==> src/rtl/demux_merge_2to1_16bit.sv <==
// demux_merge_2to1_16bit
//   Two-channel round-robin merge. Each producer channel feeds its own small
//   FIFO; one word per cycle is popped into a registered output stage that
//   also carries the source channel index (out_sel) for reply routing.
//
// Ports
//   clk, rst_n            : clock, asynchronous active-low reset
//   in0_data/valid/ready  : channel 0 producer handshake (ready = FIFO 0 not full)
//   in1_data/valid/ready  : channel 1 producer handshake (ready = FIFO 1 not full)
//   out_data/sel/valid    : registered merged word, its source channel, valid flag
//   out_ready             : consumer accepts the current output word
module demux_merge_2to1_16bit #(
  parameter int WIDTH = 16,
  parameter int DEPTH = 2
) (
  input  logic             clk,
  input  logic             rst_n,
  input  logic [WIDTH-1:0] in0_data,
  input  logic             in0_valid,
  output logic             in0_ready,
  input  logic [WIDTH-1:0] in1_data,
  input  logic             in1_valid,
  output logic             in1_ready,
  output logic [WIDTH-1:0] out_data,
  output logic             out_sel,
  output logic             out_valid,
  input  logic             out_ready
);

  localparam int AW = (DEPTH > 1) ? $clog2(DEPTH) : 1;
  localparam int CW = $clog2(DEPTH + 1);

  logic [WIDTH-1:0] in_data [2];
  logic [WIDTH-1:0] head    [2];
  logic [1:0]       in_valid;
  logic [1:0]       in_rdy;
  logic [1:0]       full;
  logic [1:0]       empty;
  logic [1:0]       push;
  logic [1:0]       pop;

  // Cleared by reset, set on the first edge afterwards: keeps both readies
  // low for the whole time rst_n is asserted even though the FIFOs are empty.
  logic             rdy_en_q;

  logic             last_grant_q, last_grant_d;
  logic [WIDTH-1:0] out_data_q, out_data_d;
  logic             out_sel_q, out_sel_d;
  logic             out_valid_q, out_valid_d;

  logic             out_free;
  logic             pop_any;
  logic             gnt;

  assign in_data[0] = in0_data;
  assign in_data[1] = in1_data;
  assign in_valid   = {in1_valid, in0_valid};

  // Ready depends only on the FIFO fill level (registered state), so a full
  // FIFO stays not-ready even in a cycle where it is being popped.
  assign in_rdy    = {rdy_en_q && !full[1], rdy_en_q && !full[0]};
  assign push      = in_valid & in_rdy;
  assign in0_ready = in_rdy[0];
  assign in1_ready = in_rdy[1];

  always_ff @(posedge clk or negedge rst_n) begin
    if (!rst_n) rdy_en_q <= 1'b0;
    else        rdy_en_q <= 1'b1;
  end

  for (genvar g = 0; g < 2; g++) begin : g_fifo
    logic [WIDTH-1:0] mem_q [DEPTH];
    logic [AW-1:0]    wptr_q, rptr_q;
    logic [CW-1:0]    cnt_q;

    assign full[g]  = (cnt_q == CW'(DEPTH));
    assign empty[g] = (cnt_q == '0);
    assign head[g]  = mem_q[rptr_q];

    // Pointers wrap naturally because DEPTH is a power of two.
    always_ff @(posedge clk or negedge rst_n) begin
      if (!rst_n) begin
        wptr_q <= '0;
        rptr_q <= '0;
        cnt_q  <= '0;
      end else begin
        if (push[g]) wptr_q <= wptr_q + AW'(1);
        if (pop[g])  rptr_q <= rptr_q + AW'(1);
        case ({push[g], pop[g]})
          2'b10:   cnt_q <= cnt_q + CW'(1);
          2'b01:   cnt_q <= cnt_q - CW'(1);
          default: cnt_q <= cnt_q;
        endcase
      end
    end

    // Storage needs no reset: entries are only read after being written.
    always_ff @(posedge clk) begin
      if (push[g]) mem_q[wptr_q] <= in_data[g];
    end
  end

  // Round-robin: on contention the channel that did not win last time is
  // granted; otherwise whichever FIFO holds data. Only FIFO contents visible
  // at the start of the cycle take part, so there is no input-to-output bypass.
  always_comb begin
    out_free = !out_valid_q || out_ready;
    pop_any  = out_free && !(&empty);
    if (!empty[0] && !empty[1]) gnt = !last_grant_q;
    else                        gnt = empty[0];
    pop = '0;
    if (pop_any) pop[gnt] = 1'b1;
  end

  always_comb begin
    out_data_d   = out_data_q;
    out_sel_d    = out_sel_q;
    out_valid_d  = out_valid_q;
    last_grant_d = last_grant_q;
    if (out_free) begin
      out_valid_d = pop_any;
      if (pop_any) begin
        out_data_d   = gnt ? head[1] : head[0];
        out_sel_d    = gnt;
        last_grant_d = gnt;
      end
    end
  end

  always_ff @(posedge clk or negedge rst_n) begin
    if (!rst_n) begin
      out_data_q   <= '0;
      out_sel_q    <= 1'b0;
      out_valid_q  <= 1'b0;
      last_grant_q <= 1'b1;
    end else begin
      out_data_q   <= out_data_d;
      out_sel_q    <= out_sel_d;
      out_valid_q  <= out_valid_d;
      last_grant_q <= last_grant_d;
    end
  end

  assign out_data  = out_data_q;
  assign out_sel   = out_sel_q;
  assign out_valid = out_valid_q;

endmodule

==> config.mk <==
export PLATFORM = ihp-sg13g2
export DESIGN_NAME = demux_merge_2to1_16bit
export DESIGN_NICKNAME = d
export VERILOG_FILES = /design/src/rtl/demux_merge_2to1_16bit.sv
export SDC_FILE = /design/constraint.sdc
export NUM_CORES = 1
export LEC_CHECK = 0
export BUFFER_PORTS_ARGS = -buffer_cell sg13g2_buf_2
export CAP_MARGIN = 30
export CELL_PAD_IN_SITES_DETAIL_PLACEMENT = 1
export CELL_PAD_IN_SITES_GLOBAL_PLACEMENT = 2
export CORE_UTILIZATION = 42
export DETAILED_ROUTE_END_ITERATION = 16
export PLACE_DENSITY = 0.86
export SYNTH_ARGS = -nofsm -noshare
export SYNTH_HDL_FRONTEND = slang
export SYNTH_SLANG_ARGS = --single-unit
export TNS_END_PERCENT = 5
==> constraint.sdc <==
create_clock -name clk -period 1.45 [get_ports clk]
set_input_delay 0.145 -clock clk [delete_from_list [all_inputs] [get_ports clk]]
set_output_delay 0.145 -clock clk [all_outputs]
set_load 0.01 [all_outputs]
Word level (Yosys, flattened, before mapping)
Memory sizes are Yosys's and may differ from the RTL's.
Index checks and enable logic that the tools add are counted.
- memories kept: 2
- input bits: 37
- bits in writable memories: 64
- flip-flop bits (word level): 28
- memories (name ; depth ; width ; read ports ; clocked after memory_dff ; wr ports ; line ; source):
    g_fifo[0].mem_q ; 2 ; 16 ; 1 ; 0 ; 1 ; 72 ; logic [WIDTH-1:0] mem_q [DEPTH];
    g_fifo[1].mem_q ; 2 ; 16 ; 1 ; 0 ; 1 ; 72 ;
- equality and inequality tests: 6
- mux-type cells: 11
- bitwise gates (word level): 1
- reductions and logical operators: 19
- magnitude comparators: 2
- add/sub/neg operators: 8
- operators by type and width (cell ; count):
    two-way mux 16 bit ; 1
    equality test 2 bit, second input constant ; 4
    case mux 2 bit (2 select lines) ; 2
    logical NOT 1 bit ; 7
    two-way mux 1 bit ; 6
    logical AND 1 bit ; 5
    adder 1 bit, second input constant ; 4
    adder 2 x 1 -> 2 bit, second input constant ; 2
    equality test 2 x 1 -> 1 bit, second input constant ; 2
    logical NOT 2 bit ; 2
    AND reduction 2 bit ; 2
    nonzero test 2 bit ; 2
    subtractor 2 x 1 -> 2 bit, second input constant ; 2
    AND 2 bit ; 1
    less-than comparator 1 x 2 -> 1 bit, second input constant ; 1
    two-way mux 2 bit ; 1
    demux 1 bit (select 1 bit) ; 1
    greater-or-equal comparator 1 bit, second input constant ; 1
    logical OR 1 bit ; 1

Depth between registers and ports, before layout
Gate-level depths: netlist (run 1).
- depth in word-level cells: 11
- depth in mapped cells: 6
- mapped depth without buffers: 4

Worst setup path before layout (run 1)
OpenSTA, ideal clock, no wires.
- path type: flip-flop to flip-flop
- start point: reg g_fifo[0].cnt_q[0]
- end point: mem g_fifo[0].mem_q[0][10]
- data required time: 1.328 ns
- arrival time: 0.923 ns
- cell stages (with the launch flop): 6
- path slack: 0.405 ns
- cell sequence: dfrbpq_1 -> nand2b_1 -> nand3_1 -> nor2_2 -> buf_8 -> mux2_1
- word-level cells in the longest chain between the ends: 6
- ends and longest elaborated chain (element ; line ; source):
    start, declared ; 74 ; logic [CW-1:0] cnt_q;
    start signal, assigned ; 90 ; 2'b10: cnt_q <= cnt_q + CW'(1);
    start signal, assigned ; 91 ; 2'b01: cnt_q <= cnt_q - CW'(1);
    start signal, assigned ; 92 ; default: cnt_q <= cnt_q;
    equality test 2 bit ; 76 ; assign full[g] = (cnt_q == CW'(DEPTH));
    logical NOT 1 bit ; 61 ; assign in_rdy = {rdy_en_q && !full[1], rdy_en_q && !full[0]};
    logical AND 1 bit ; 61 ;
    AND 2 bit ; 62 ; assign push = in_valid & in_rdy;
    two-way mux 1 bit ; 99 ; if (push[g]) mem_q[wptr_q] <= in_data[g];
    two-way mux 1 bit (not written as such) ; 99 ;
    end, declared ; 72 ;
No other way between the ends.

Final worst setup path (run 1)
- start point: reg g_fifo[0].cnt_q[0]
- end point: mem g_fifo[0].mem_q[0][15]
Same word-level chain as after synthesis.

==> impl_metrics.py, run 1 <==
metrics = {
    "outcome": {
        "status": "finished with violations",
        "violations": "fanout limit",
    },
    "timing": {
        "drv_fanout": 1,
        "max_freq_mhz": 815,
        "worst_pin_slew_ns": 0.340,
        "fin_crit_sh_pct": 84.6,
        "setup_ws_ns": 0.223,
        "clock_skew_ns": 0.00250,
        "drv_slew": 0,
        "setup_viol": 0,
        "hold_viol": 0,
        "slew-limit-headroom_pct": 86.5,
        "fin_tns_setup_ns": 0,
        "fin_hold_ws_ns": 0.0213,
        "period_needed_ns": 1.23,
        "rsz0062_at_grt": "false",
    },
    "global_routing": {
        "grt_pass1_vias": 3025,
        "grt_pass1_wl_um": 20300,
        "grt.total_usage_pct": 6.56,
        "antenna_found_initial": 0,
        "grt_start_max_net_pins": 17,
        "gr-total-overflow": 0,
    },
    "worst_setup_path": {
        "rrSetupSlack_ns": 0.22,
        "required_ns": 1.67,
        "arrival_ns": 1.44,
        "r2r_cells": 5,
        "rr_startpoint": "g_fifo[0].cnt_q[0]",
        "worstReg2RegEnd": "g_fifo[0].mem_q[0][15]",
        "critPathMaxFanout": 8,
        "endpoint_kind": "flip-flop",
        "crit_type": "reg -> reg",
        "start_kind": "flip-flop",
    },
    "layout": {
        "area_growth_pct": 26.0,
        "stdcell_count": 476,
        "final_layout_size_suffix_gt1_share_pct": 19.3,
        "fin_area_mm2": 0.00922,
        "nets": 511,
        "antenna_cells": 0,
    },
    "power": {
        "p_int_mw": 7.47,
        "power_frac_seq_pct": 58.9,
        "p_clk_share_pct": 15.3,
        "swShare_pct": 21.9,
        "leakagePower_nw": 508,
        "power_switching_mw": 2.09,
        "peakVddDrop_mv": 7.68,
        "p_comb_share_pct": 25.9,
        "powerDensity_mw_per_mm2": 1040,
    },
    "floorplanning": {
        "chipWidth_um": 167,
        "core_mm2": 0.0169,
        "die_h_um": 167,
        "tap_cells": 0,
        "ios": 57,
        "start_util_pct": 43.3,
        "core.rowCount": 34,
        "fp.dieArea_mm2": 0.0279,
    },
    "logic_synthesis": {
        "synth_common_cells": "dfrbpq_1, mux2_1, nand2_1",
        "syn_area_mm2": 0.00732,
        "yosysTopAreaCell": "dfrbpq_1",
        "synth.yosys.seq_area_share_pct": 61.6,
        "synth.most_common_cell": "dfrbpq_1",
        "synthDistinctLibCells": 31,
        "ys_warn_count": 1,
        "ys.flop_type": "dfrbpq_1",
        "synthCells": 298,
        "ys_ff_latch": 92,
        "avgSynthCellArea_um2": 24.6,
        "synth_top_area_share_pct": 61.6,
        "synth_area_leaders": "dfrbpq_1, mux2_1, nand2_1, a22oi_1, mux2_2",
    },
    "run": {
        "drv_cap": 0,
    },
    "detailed_routing": {
        "num_vias": 2597,
        "drtIter0Drc": 65,
        "wire_per_inst_um": 26.9,
        "wirelength_um": 12800,
        "wl_metal4_um": 44,
        "wl_metal2_um": 7030,
        "firstDrtPassIters": 4,
        "drt.antenna.violating_nets": 0,
        "drc": 0,
        "vias_per_cell": 5.46,
        "wl_metal3_um": 5710,
    },
    "clock_network": {
        "cts-htree-levels": 4,
        "post_cts_resized": 0,
        "cts.sinks": 92,
        "root_buffer": "buf_4",
        "cts_tree": "built",
        "insertion_delay_ns": 0.33,
        "cts_buffer_depth": 2,
        "cts_buffers": 17,
        "cts.clk_slew.worst_paths_ns": 0.03,
    },
    "placed_design": {
        "place_area_mm2": 0.00833,
        "place_ws_ns": 0.227,
        "place_inst": 426,
        "gp_congestion": 0.471,
        "place_hpwl_um": 9870,
        "port_buffers": 56,
    },
    "worst_hold_path": {
        "hp-start": "in1_data[13]",
        "min_path_type": "in -> reg",
        "whs_endpoint": "g_fifo[1].mem_q[0][13]",
        "worstHoldPathCells": 2,
    },
}
## worst max-delay path by stage
stage,from,slack (ns),endpoint
2_1_floorplan,g_fifo[0].cnt_q[0],0.41,g_fifo[0].mem_q[0][10]
3_3_place_gp,g_fifo[1].cnt_q[0],0.28,out_data[13]
3_5_place_dp,g_fifo[0].cnt_q[0],0.23,g_fifo[0].mem_q[0][15]
4_1_cts,g_fifo[0].cnt_q[0],0.21,g_fifo[0].mem_q[0][15]
5_1_grt,g_fifo[1].cnt_q[0],0.1,out_data[9]
6_report,g_fifo[0].cnt_q[0],0.22,g_fifo[0].mem_q[0][15]
## final cells by class
cell class	instances	area [µm²]
Multi-Input combinational cell	185	2600
Inverter	4	21.8
Clock buffer	17	392
Clock inverter	4	21.8
Timing Repair Buffer	109	1200
Tie cell	65	472
Fill cell	1022	7680
Sequential cell	92	4510
## flip-flops by register name, indices dropped and copies added (netlist names)
register,flops
out_valid,1
g_fifo.cnt_q,4
out_data,16
g_fifo.rptr_q,2
g_fifo.mem_q,64
last_grant_q,1
rdy_en_q,1
g_fifo.wptr_q,2
out_sel,1
## critical path: stages (launching register included)
cell and delay, ns:
dfrbpq_1 0.22, nand2b_1 0.10, nand3_1 0.20, nor2_2 0.19
buf_2 0.21, mux2_1 0.19
## power groups by stage
stage / logic [mW] / clock network, mW / registers, mW
final: 2.47 / 1.46 / 5.63
after global routing: 2.75 / 1.59 / 5.75
after CTS: 2.49 / 1.49 / 5.66
after detailed placement: 2.45 / 0 / 5.69
after global placement: 2.38 / 0 / 5.65
after floorplan: 1.81 / 0 / 5.53
## cell usage in the layout (no fill, tap or decap), types with 2 or more instances in the layout
cell	netlist	final
dfrbpq_1	92	92
mux2_1	90	90
tiehi	1	65
buf_2	5	61
nand2_1	35	35
dlygate4sd3_1	0	29
buf_8	3	18
a22oi_1	16	16
buf_1	7	16
inv_1	4	8
mux2_2	6	6
xnor2_1	5	5
o21ai_1	4	4
xor2_1	4	4
nor2b_1	3	3
nand3_1	3	3
nor2_1	3	3
nand2b_1	2	2
nor2_2	2	2
buf_4	1	2
## metrics by stage
stage                     total power [mW]  utilization (%)
final                                 9.57             54.5
after detailed placement              8.14             49.3
after CTS                             9.64             53.1
after global routing                  10.1             54.5
after global placement                8.03             49.3
after floorplan                       7.34                -
## per-layer routing
layer | vias to the layer above | share of wire, % | track usage [%]
Metal2 | 1176 | 55 | 16.4
Metal1 | 1413 | - | -
Metal3 | 8 | 45 | 10.6
Metal5 | - | 0 | 0
Metal4 | 0 | 0.34 | 0
## what timing repair did
action	4_1_cts	5_1_grt
endpoints found under the hold margin	17	27
setup buffers	0	0
hold buffers	14	15
## cells by family (layout without fill, tap and decap cells)
kind of cell | Yosys count | count (layout) | synth area share [%]
DFF | 92 | 92 | 61.6
muxes | 96 | 96 | 24.0
other | 1 | 65 | 0.0992
and+or+nand+nor | 57 | 57 | 6.42
buffers and inverters | 20 | 134 | 2.78
AOI/OAI and AO/OA | 23 | 23 | 3.36
xor gates and xnor gates | 9 | 9 | 1.79
(Power assumes the default switching activity.)
==> run 2, diff against run 1 <==
- clock period: 1.45 -> 1.15 ns (I/O delays scaled with it)
==> run 2 against run 1 <==
Against the previous run: the flow still finishes with violations (fanout limit); cell count increased by 2.3%; first-iteration DRC count increased by 54%; clock-buffer cell count unchanged; largest cell class unchanged; non-clock buffer count increased by 11.
==> impl_metrics.py, run 2 (synthesis gave the netlist of run 1 again) <==
metrics = {
    "layout": {
        "regMostFlops": "g_fifo.mem_q",
        "stdcell_count": 487,
        "area_growth_pct": 28.1,
        "final_layout_size_suffix_gt1_share_pct": 22.2,
        "final_common_cell": "dfrbpq_1",
        "layout_common_cells": "dfrbpq_1, mux2_1, buf_2",
        "antenna_cells": 0,
        "largest_reg_flops": 64,
        "nets": 522,
    },
    "timing": {
        "rsz0062_at_grt": "true",
        "fin_tns_setup_ns": 0,
        "slew-limit-headroom_pct": 89.4,
        "period_needed_ns": 1.10,
        "worst_pin_slew_ns": 0.267,
        "drv_slew": 0,
        "hold_viol": 0,
        "setup_viol": 0,
        "clock_skew_ns": 0.00322,
        "drv_fanout": 1,
        "fin_crit_sh_pct": 95.6,
        "max_freq_mhz": 910,
    },
    "global_routing": {
        "grt_pass1_vias": 3044,
        "grt_pass1_wl_um": 20600,
        "grt.total_usage_pct": 6.67,
        "grt_start_max_net_pins": 17,
        "gr-total-overflow": 0,
        "antenna_found_initial": 0,
    },
    "power": {
        "p_comb_share_pct": 26.8,
        "swShare_pct": 21.9,
        "power_switching_mw": 2.67,
        "p_int_mw": 9.50,
        "power_frac_seq_pct": 58.1,
        "p_clk_share_pct": 15.1,
        "powerDensity_mw_per_mm2": 1300,
        "peakVddDrop_mv": 13.2,
        "leakagePower_nw": 497,
    },
    "worst_setup_path": {
        "crit_type": "reg -> reg",
        "slowest_stage": "dfrbpq_1",
        "arrival_ns": 1.32,
        "crit_path_cell_trace": "o21ai_1 -> and3_2 -> buf_2 -> a22oi_1 -> nand2_1",
        "endpoint_kind": "flip-flop",
        "rr_startpoint": "g_fifo[1].cnt_q[0]",
        "crit_start": "g_fifo[1].cnt_q[0]",
        "start_kind": "flip-flop",
        "critPathMaxFanout": 7,
        "required_ns": 1.37,
        "max_stage_delay_ns": 0.23,
    },
    "worst_hold_path": {
        "min_path_type": "in -> reg",
        "hp-start": "out_ready",
    },
    "detailed_routing": {
        "wire_per_inst_um": 26.8,
        "num_vias": 2573,
        "wl_metal4_um": 21,
        "drt.antenna.violating_nets": 0,
        "drc": 0,
        "vias_per_cell": 5.28,
        "wirelength_um": 13000,
        "wl_metal2_um": 7340,
        "firstDrtPassIters": 4,
        "drtIter0Drc": 100,
        "wl_metal3_um": 5680,
    },
    "placed_design": {
        "place_hpwl_um": 10000,
        "place_inst": 433,
        "gp_congestion": 0.473,
        "port_buffers": 56,
    },
    "run": {
        "drv_cap": 0,
    },
    "outcome": {
        "status": "finished with violations",
        "violations": "fanout limit",
    },
    "floorplanning": {
        "ios": 57,
        "fp.dieArea_mm2": 0.0279,
        "die_h_um": 167,
        "core_mm2": 0.0169,
        "start_util_pct": 43.3,
        "chipWidth_um": 167,
        "tap_cells": 0,
        "core.rowCount": 34,
    },
    "clock_network": {
        "cts.sinks": 92,
        "cts_tree": "built",
        "root_buffer": "buf_4",
        "cts_buffers": 17,
        "cts-htree-levels": 4,
        "cts_buffer_depth": 2,
        "insertion_delay_ns": 0.34,
        "cts.clk_slew.worst_paths_ns": 0.04,
    },
}
[run 2: critical path: cells and delay by family, from the launching register on]
family	cells	cell delay [ns]
AOI/OAI and AO/OA	2	0.30
buffers and inverters	1	0.17
DFF	1	0.23
and+or+nand+nor	2	0.29
[run 2: worst paths after layout]
| check | endpoint | slack, ns | depth (start not counted) |
|---|---|---|---|
| setup / recovery | out_data[0] | 0.05 | 5 |
| hold / removal | out_valid | 0.04 | 3 |
| setup reg to reg | out_data[0] | 0.05 | 5 |
| hold reg to reg | out_data[6] | 0.28 | 2 |
| max in group asynchronous | out_data[12] | 0.44 | 3 |
| min in group asynchronous | last_grant_q | 0.37 | 2 |
[run 2: repair_timing]
| action | CTS | global route |
|---|---|---|
| endpoints found under the setup margin | 5 | 36 |
| setup buffers | 0 | 0 |
| pin swaps | 0 | 2 |
| hold buffers | 33 | 0 |
| endpoints found under the hold margin | 67 | 0 |
| gates resized for setup | 1 | 8 |
[run 2: layout make-up]
class                           instances  area [µm²]
Fill cell                            1038        7530
Inverter                                4        21.8
Clock inverter                          4        21.8
Tie cell                               65         472
Multi-Input combinational cell        185        2610
Clock buffer                           17         392
Sequential cell                        92        4510
Timing Repair Buffer                  120        1350
[run 2: metal layers]
metal | part of all wire [%] | vias up | track usage [%]
Metal5 | 0 | - | 0
Metal4 | 0.16 | 0 | 0
Metal3 | 44 | 6 | 10.3
Metal2 | 56 | 1135 | 17.2
Metal1 | - | 1432 | -
[run 2: per-stage QoR]
stage                     area (µm²)  total power [mW]  util [%]  setup slack (ns)  hold WS (ns)
after global placement          8390              10.2      49.6            0.0338         0.268
after floorplan                 7780              9.25         -             0.105         0.212
after detailed placement        8390              10.3      49.6          -0.00125         0.274
after CTS                       9350              12.3      55.3            0.0293        0.0254
after global routing            9370              12.8      55.5           -0.0296        0.0440
final                           9370              12.2      55.5            0.0512        0.0404
[run 2: power by group through the flow]
stage,combinational (mW),sequential [mW],clock [mW]
4_1_cts,3.27,7.10,1.89
3_5_place_dp,3.17,7.14,0
3_3_place_gp,3.10,7.06,0
5_1_grt,3.59,7.21,2.01
2_1_floorplan,2.28,6.97,0
6_report,3.26,7.07,1.84
